<file path="config.mk">
export PLATFORM = ihp-sg13g2
export DESIGN_NAME = asteroid_draw_seq
export DESIGN_NICKNAME = d
export VERILOG_FILES = /design/src/rtl/asteroid_draw_seq.sv
export SDC_FILE = /design/constraint.sdc
export NUM_CORES = 1
export LEC_CHECK = 0
export ABC_AREA = 1
export BUFFER_PORTS_ARGS = -buffer_cell sg13g2_buf_2
export CAP_MARGIN = 30
export CORE_ASPECT_RATIO = 1.25
export CORE_MARGIN = 22
export CORE_UTILIZATION = 45
export DETAILED_ROUTE_END_ITERATION = 7
export PLACE_DENSITY_LB_ADDON = 0.2
export SLEW_MARGIN = 15
export SYNTH_ARGS = -nofsm -noshare
export SYNTH_HDL_FRONTEND = slang
export SYNTH_SLANG_ARGS = --single-unit
</file>
<file path="constraint.sdc">
create_clock -name clk -period 1 [get_ports clk]
set_clock_uncertainty 0.2 [all_clocks]
set_input_delay 0.1 -clock clk [delete_from_list [all_inputs] [get_ports clk]]
set_output_delay 0.1 -clock clk [all_outputs]
set_load 0.01 [all_outputs]
</file>
<file path="src/rtl/asteroid_draw_seq.sv">
// rtl/asteroid_draw_seq.sv - per-frame walk of the asteroid table, one plot/draw_done handshake per active slot
// Optional: define ASTEROID_CULL_EN to skip active slots whose top-left lies off the 640x480 screen.
module asteroid_draw_seq #(
  parameter int NUM_AST = 8,
  parameter int IDX_W   = 3
) (
  input  logic             clk,
  input  logic             reset_n,
  input  logic             frame_start,
  output logic [IDX_W-1:0] ast_idx,
  input  logic             ast_active,
  input  logic [9:0]       ast_x,
  input  logic [9:0]       ast_y,
  input  logic [2:0]       ast_sprite,
  output logic [9:0]       x_pos,
  output logic [9:0]       y_pos,
  output logic [2:0]       sprite_sel,
  output logic             plot,
  input  logic             draw_done,
  output logic             busy,
  output logic             frame_done,
  output logic [4:0]       drawn_count
);

  typedef enum logic [2:0] {
    S_IDLE,
    S_FETCH,
    S_LATCH,
    S_PLOT,
    S_WAIT,
    S_NEXT
  } state_t;

  localparam logic [IDX_W-1:0] LAST_IDX = IDX_W'(NUM_AST - 1);

  state_t           state, state_nxt;
  logic [IDX_W-1:0] idx;
  logic             slot_ok;
  logic             last_slot;

`ifdef ASTEROID_CULL_EN
  assign slot_ok = ast_active && (ast_x < 10'd640) && (ast_y < 10'd480);
`else
  assign slot_ok = ast_active;
`endif

  assign last_slot = (idx == LAST_IDX);

  always_ff @(posedge clk or negedge reset_n) begin
    if (!reset_n) begin
      state <= S_IDLE;
    end else begin
      state <= state_nxt;
    end
  end

  always_comb begin
    state_nxt  = state;
    plot       = 1'b0;
    busy       = 1'b1;
    frame_done = 1'b0;
    case (state)
      S_IDLE: begin
        busy = 1'b0;
        if (frame_start) state_nxt = S_FETCH;
      end
      S_FETCH: state_nxt = S_LATCH;
      S_LATCH: state_nxt = slot_ok ? S_PLOT : S_NEXT;
      S_PLOT: begin
        plot      = 1'b1;
        state_nxt = S_WAIT;
      end
      S_WAIT: begin
        if (draw_done) state_nxt = S_NEXT;
      end
      S_NEXT: begin
        frame_done = last_slot;
        state_nxt  = last_slot ? S_IDLE : S_FETCH;
      end
      default: begin
        busy      = 1'b0;
        state_nxt = S_IDLE;
      end
    endcase
  end

  // Draw outputs change only in LATCH, so they hold through PLOT/WAIT and across frames.
  always_ff @(posedge clk or negedge reset_n) begin
    if (!reset_n) begin
      idx         <= '0;
      x_pos       <= '0;
      y_pos       <= '0;
      sprite_sel  <= '0;
      drawn_count <= '0;
    end else begin
      case (state)
        S_IDLE: begin
          if (frame_start) begin
            idx         <= '0;
            drawn_count <= '0;
          end
        end
        S_LATCH: begin
          if (slot_ok) begin
            x_pos      <= ast_x;
            y_pos      <= ast_y;
            sprite_sel <= ast_sprite;
          end
        end
        S_WAIT: begin
          if (draw_done && (drawn_count != 5'd31)) drawn_count <= drawn_count + 5'd1;
        end
        S_NEXT: begin
          if (!last_slot) idx <= idx + 1'b1;
        end
        default: ;
      endcase
    end
  end

  assign ast_idx = idx;

endmodule

</file>
<file path="ihp-sg13g2_excerpts/config.mk">
# Some lines of ihp-sg13g2/config.mk
# A value set with ?= is a default, which the design's own settings replace.
export DONT_USE_CELLS += \
sg13g2_lgcp_1 \
sg13g2_sighold \
sg13g2_slgcp_1 \
sg13g2_dfrbp_2
export CORE_MARGIN ?= 17.5
export PLACE_DENSITY ?= 0.65
export MIN_ROUTING_LAYER    ?= Metal2
export MAX_ROUTING_LAYER    ?= Metal5
</file>
<file path="ihp-sg13g2_excerpts/tech.lef">
# Some lines of ihp-sg13g2/lef/sg13g2_tech.lef
LAYER Metal1
  TYPE ROUTING ;
  DIRECTION HORIZONTAL ;
  PITCH 0.42 ;
  WIDTH 0.16 ;
END Metal1
LAYER Metal2
  TYPE ROUTING ;
  DIRECTION VERTICAL ;
  PITCH 0.48 ;
  WIDTH 0.20 ;
END Metal2
LAYER Metal3
  TYPE ROUTING ;
  DIRECTION HORIZONTAL ;
  PITCH 0.42 ;
  WIDTH 0.20 ;
END Metal3
LAYER Metal4
  TYPE ROUTING ;
  DIRECTION VERTICAL ;
  PITCH 0.48 ;
  WIDTH 0.20 ;
END Metal4
LAYER Metal5
  TYPE ROUTING ;
  DIRECTION HORIZONTAL ;
  PITCH 0.42 ;
  WIDTH 0.20 ;
END Metal5
# Some lines of ihp-sg13g2/lef/sg13g2_stdcell.lef
SITE CoreSite
  CLASS CORE ;
  SIZE 0.48 BY 3.78 ;
END CoreSite
</file>
<file path="ihp-sg13g2_excerpts/setRC.tcl">
# Some lines of ihp-sg13g2/setRC.tcl
# Resistance in kohm and capacitance in pF, per um of wire. Final timing uses extracted values instead.
set_layer_rc -layer Metal2 -resistance 2.53519E-03 -capacitance 1.69121E-04
set_layer_rc -layer Metal3 -resistance 1.54329E-03 -capacitance 1.82832E-04
set_layer_rc -layer Metal4 -resistance 6.31424E-04 -capacitance 1.66454E-04
set_layer_rc -layer Metal5 -resistance 6.84051E-04 -capacitance 8.57431E-05
set_wire_rc -signal -resistance 2.07259E-03 -capacitance 1.73072E-04
set_wire_rc -clock -resistance 2.48603E-03 -capacitance 1.44812E-04
</file>
<file path="ihp-sg13g2_excerpts/cells.lib">
/* Excerpt of the cell library that the flow read, with its values unchanged. Cells: for some kinds
   of gate, the type with the most total area after synthesis. Some cells of the worst setup path
   after layout are included. Delay tables are given for some arcs of that path. Further tables are
   examples, with their first few index points only. Everything else is left out. */
/* ihp-sg13g2/lib/sg13g2_stdcell_typ_1p20V_25C.lib */
library (sg13g2_stdcell_typ_1p20V_25C) {
  delay_model : table_lookup;
  capacitive_load_unit (1,pf);
  leakage_power_unit : "1pW";
  time_unit : "1ns";
  voltage_unit : "1V";
  nom_temperature : 25;
  nom_voltage : 1.2;
  operating_conditions (sg13g2_stdcell_typ_1p20V_25C) {
    process : 1;
    temperature : 25;
    voltage : 1.2;
  }
  lu_table_template (TIMING_DELAY_7x7ds1) {
    variable_1 : input_net_transition;
    variable_2 : total_output_net_capacitance;
  }
  power_lut_template (passive_POWER_7x1ds1) {
    variable_1 : input_transition_time;
  }
  cell (sg13g2_buf_2) {
    area : 9.072;
    pin (X) {
      direction : "output";
      function : "A";
      timing () {
        related_pin : "A";
        timing_sense : positive_unate;
        timing_type : combinational;
        cell_rise (TIMING_DELAY_7x7ds1) {
          index_1 ("0.0186, 0.0966, 0.174, 0.3294, 0.6408, 1.263, 2.5074");
          index_2 ("0.001, 0.0468, 0.078, 0.1296, 0.216, 0.36, 0.6");
          values ( \
            "0.0560683, 0.126202, 0.169967, 0.241918, 0.362315, 0.562233, 0.895548", \
            "0.0935084, 0.164723, 0.20844, 0.280341, 0.400506, 0.601202, 0.934418", \
            "0.117733, 0.190429, 0.234213, 0.306203, 0.42641, 0.626761, 0.960431", \
            "0.152792, 0.229717, 0.272788, 0.344359, 0.46425, 0.664215, 0.997503", \
            "0.200937, 0.287749, 0.330368, 0.401223, 0.520785, 0.719891, 1.05289", \
            "0.26609, 0.368462, 0.411913, 0.48229, 0.601108, 0.800279, 1.13212", \
            "0.354724, 0.48041, 0.528316, 0.600564, 0.719995, 0.917843, 1.24889" \
          );
        }
      }
    }
    pin (A) {
      direction : "input";
      capacitance : 0.00261926;
    }
  }
  cell (sg13g2_dfrbpq_1) {
    area : 48.9888;
    cell_leakage_power : 510.516;
    pin (Q) {
      direction : "output";
      function : "IQ";
    }
    pin (CLK) {
      direction : "input";
      capacitance : 0.00276968;
      internal_power () {
        rise_power (passive_POWER_7x1ds1) {
          index_1 ("0.0186, 0.0966, 0.174");
          values ( \
            "0.0110468, 0.0106605, 0.0106869" \
          );
        }
      }
    }
    pin (D) {
      direction : "input";
      capacitance : 0.00141962;
    }
    pin (RESET_B) {
      direction : "input";
      capacitance : 0.00508666;
    }
    ff (IQ,IQN) {
      clear : "RESET_B'";
      clocked_on : "CLK";
      next_state : "D";
    }
  }
  cell (sg13g2_mux2_1) {
    area : 18.144;
    cell_leakage_power : 246.339;
    pin (X) {
      direction : "output";
      function : "(!S*A0)+(S*A1)";
    }
    pin (A0) {
      direction : "input";
      capacitance : 0.00278055;
    }
    pin (A1) {
      direction : "input";
      capacitance : 0.00288461;
    }
    pin (S) {
      direction : "input";
      capacitance : 0.00505031;
    }
  }
  cell (sg13g2_nand2_1) {
    area : 7.2576;
    cell_leakage_power : 81.2456;
    pin (Y) {
      direction : "output";
      function : "!(A*B)";
    }
    pin (A) {
      direction : "input";
      capacitance : 0.00288593;
    }
    pin (B) {
      direction : "input";
      capacitance : 0.00297812;
    }
  }
  cell (sg13g2_nand2_2) {
    area : 10.8864;
    pin (Y) {
      direction : "output";
      function : "!(A*B)";
      timing () {
        related_pin : "B";
        timing_sense : negative_unate;
        timing_type : combinational;
        cell_fall (TIMING_DELAY_7x7ds1) {
          index_1 ("0.0186, 0.0966, 0.174, 0.3294, 0.6408, 1.263, 2.5074");
          index_2 ("0.001, 0.0468, 0.078, 0.1296, 0.216, 0.36, 0.6");
          values ( \
            "0.0335398, 0.133185, 0.199677, 0.309473, 0.493418, 0.799786, 1.31017", \
            "0.0573555, 0.170153, 0.237361, 0.347459, 0.53152, 0.838136, 1.34871", \
            "0.0707263, 0.201703, 0.271956, 0.383336, 0.567648, 0.874229, 1.38559", \
            "0.0874377, 0.253501, 0.332187, 0.450887, 0.638709, 0.946017, 1.45676", \
            "0.109149, 0.33448, 0.431088, 0.567201, 0.771483, 1.08904, 1.60204", \
            "0.141235, 0.454795, 0.580609, 0.752435, 0.993675, 1.34648, 1.8855", \
            "0.190172, 0.620193, 0.797667, 1.02807, 1.33693, 1.76615, 2.37824" \
          );
        }
      }
    }
    pin (A) {
      direction : "input";
      capacitance : 0.00559162;
    }
    pin (B) {
      direction : "input";
      capacitance : 0.00571313;
    }
  }
  cell (sg13g2_nor2_1) {
    area : 7.2576;
    cell_leakage_power : 82.9235;
    pin (Y) {
      direction : "output";
      function : "!(A+B)";
    }
    pin (A) {
      direction : "input";
      capacitance : 0.00304068;
    }
    pin (B) {
      direction : "input";
      capacitance : 0.00291906;
    }
  }
}
</file>
# The excerpt's cells in the synthesized netlist
# synth_cell_usage
cell_type	n	area_um2
dfrbpq_1	34	1665.6
mux2_1	23	417.3
nand2_1	23	166.9
nor2_1	11	79.8
nand2_2	2	21.8
types not in the excerpt (11)	43	379.2
total	136	2730.7

# Worst setup path after layout, arc by arc
# With extracted wires. A load is pins plus wire; the timer also models wire resistance, so a delay can differ from the table's value at that load.
# layout_launch
kind	reg-to-output
launch_clk_at_ns	0.2163
# layout_arcs
cell_type	pins	edge_in_out	input_wire_delay_ns	input_slew_ns	fanout	load_cap_pF	arc_delay_ns
dfrbpq_2	CLK->Q	rise->rise	0.0000	0.0394	3	0.0168	0.2021
buf_2	A->X	rise->rise	0.0001	0.0468	3	0.0174	0.0948
nand2_2	B->Y	rise->fall	0.0001	0.0462	2	0.0067	0.0550
buf_2	A->X	fall->fall	0.0000	0.0337	2	0.0130	0.0842
nor3_2	C->Y	fall->rise	0.0002	0.0324	1	0.0077	0.0809
buf_2	A->X	rise->rise	0.0002	0.0974	1	0.0153	0.1159
# layout_path_end
arrival_ns	0.8500
t_required_ns	0.7000
slack_ns	-0.1500

==> reports/metrics.cfg <==
[outcome]
status=finished, violations left
violations=hold timing, setup timing

[power]
power_leakage_nw=122
ir_worst_vdd_mv=11.2
power_density_mw_per_mm2=1200

[timing]
relSlewSlack=0.934
slew_violations=0
finalSetupTns_ns=-2.31
worst_slew_pin_slew_ns=0.166
holdWs_ns=-0.0164
hold_viol_final=1
setup_slack_ns=-0.150
drv_fanout=0
setup_violations=34
fmax_ghz=0.870
fin_crit_sh=1.15
rsz0062_at_grt=true
fin_crit_ns=1.15

[critical_path]
crit_fanout=3
start_kind=register
critPathCaptureType=output port
cp.arrival_ns=0.85
crit_required_ns=0.70
crit_type=reg2out
r2r_slack_ns=-0.13

[clocking]
clk_pin_slew_ns=0.04
clock_sink_count=34
numCtsBuffers=9
worstSkewPairLatency_ns=0.22
root_buffer=buf_4
clockBufferDepth=2
cts_tree=done
holdBufCountCts=25
h-tree-depth=3

[cells_and_area]
final_area_mm2=0.00438
drive_gt1_frac=0.404
n_antenna_cell=0
final_nets=309
fin_util=0.763
stdcell_count=285
syn_to_final_growth_pct=60.5

[yosys]
yosysWarnings=1
syn_area_mm2=0.00273
synth_top_cells_by_area=dfrbpq_1 61%, mux2_1 15%, nand2_1 6.1%
yosysSeqAreaShare=0.610
ys_ff_latch=34
ys_types=16
synth_top_area_frac=0.610
synthCells=136
synth.most_common_cell=dfrbpq_1
synth_flop_cell=dfrbpq_1
syn_area_per_cell_um2=20.1
yosys.area.top_type=dfrbpq_1
synth_commonest_cells=34 x dfrbpq_1, 23 x mux2_1, 23 x nand2_1, 11 x nand3_1, 11 x nor2_1
synthesis.nets=164

[routing]
drtAntennaViolNets=0
via_per_inst=5.19
metal3_length_mm=2.67
drt-metal2-wl_mm=4.23
routedWlPerCell_um=24.8
first_pass_iters=4
drcViolationCount=0
drt_wl_total_mm=7.06
vias=1478
wl_metal4_um=165
first_iter_violations=82

[placement]
dp.cells=231
place_hpwl_mm=5.02
io_buffer_count=61
gp_congestion=0.534
placed_cell_area_mm2=0.00358

[flow_run]
cap_violations=0

[global_routing]
antenna_found_initial=0
grt_pass1_wl_mm=10.6
grt_max_degree=9
grt_pass1_vias=1574
overflow=0
track_usage=0.0660

[worst_hold_path]
hp-class=in2reg

[floorplanning]
fp.dieW_um=114
rows=22
design.core.area_mm2=0.00575
ios=62
fp.dieArea_mm2=0.0149
die_y_um=131
tap_cells=0
start_util=0.475

-- where the power goes --
| group | internal [mW] | switching [mW] |
|---|---|---|
| sequential | 2.63 | 0.201 |
| clock | 0.347 | 0.325 |
| combinational | 0.965 | 0.806 |
| total | 3.95 | 1.33 |
-- state kept, by name, summed over array words and instances (netlist names) --
signal,cells
x_pos,10
drawn_count,5
ast_idx,3
sprite_sel,3
state,3
y_pos,10
-- what timing repair did --
item | CTS | global route
setup buffers | 6 | 9
pin swaps | 2 | 4
hold endpoints to repair | 31 | 1
setup endpoints to repair | 34 | 46
gates resized for setup | 20 | 13
-- cells by family (layout without fill, tap and decap cells) --
kind of cell / Yosys count / in the layout / share of synthesized area
simple gates: 56 / 56 / 0.167
flops: 34 / 34 / 0.610
mux: 23 / 23 / 0.153
buf+inv: 12 / 161 / 0.0312
compound gates: 10 / 10 / 0.0332
xor+xnor: 1 / 1 / 0.00532
-- routing by layer --
| layer | GRT usage | up-vias | share of wire |
|---|---|---|---|
| Metal5 | 0 | - | 0 |
| Metal4 | 0 | 0 | 0.023 |
| Metal3 | 0.0957 | 29 | 0.38 |
| Metal2 | 0.177 | 668 | 0.60 |
| Metal1 | - | 781 | - |
-- layout make-up --
type / count / area, um^2
timing repair buffer: 136 / 1440
multi-input combinational: 90 / 1040
clock inverter: 6 / 32.7
inverter: 10 / 58.1
clock buffer: 9 / 131
sequential: 34 / 1680
fill: 256 / 1360
-- worst max-delay path, cell delays in order (launching register included) --
cell	delay, ns
dfrbpq_2	0.20
buf_2	0.09
nand2_2	0.05
buf_2	0.08
nor3_2	0.08
buf_2	0.12
-- cells in the final DEF, fill, tap and decap left out, types with 2 or more instances in the layout --
cell,synthesis,final
inv_2,1,2
nor2_2,2,2
mux2_1,23,23
a21oi_1,5,4
o21ai_1,5,5
dfrbpq_2,0,6
nor2_1,11,11
nor3_2,0,2
nand3_1,11,11
nand2_1,23,12
buf_4,2,9
inv_1,9,14
dfrbpq_1,34,28
buf_1,0,33
nand2_2,2,13
nor3_1,4,2
buf_2,0,72
dlygate4sd3_1,0,25
buf_8,0,6
nor2b_2,1,2
-- through the flow --
step	setup WS [ns]	total power, mW
after floorplan	-0.0381	3.58
after global placement	-0.101	4.31
after detailed placement	-0.117	4.37
after CTS	-0.128	5.23
after global routing	-0.215	5.55
final	-0.150	5.28
-- path summary, 6_finish.rpt --
check	startpoint	endpoint	depth (start not counted)
max	state[0]$_DFFE_PN0P_	frame_done	5
min	ast_active	state[2]$_DFFE_PN0P_	3
max reg2reg	drawn_count[2]$_DFFE_PN0P_	drawn_count[3]$_DFFE_PN0P_	7
min reg2reg	y_pos[2]$_DFFE_PN0P_	y_pos[2]$_DFFE_PN0P_	1
max in group asynchronous	reset_n	y_pos[8]$_DFFE_PN0P_	4
min in group asynchronous	reset_n	state[2]$_DFFE_PN0P_	2
Note: power is estimated with default switching activity, not from simulation.
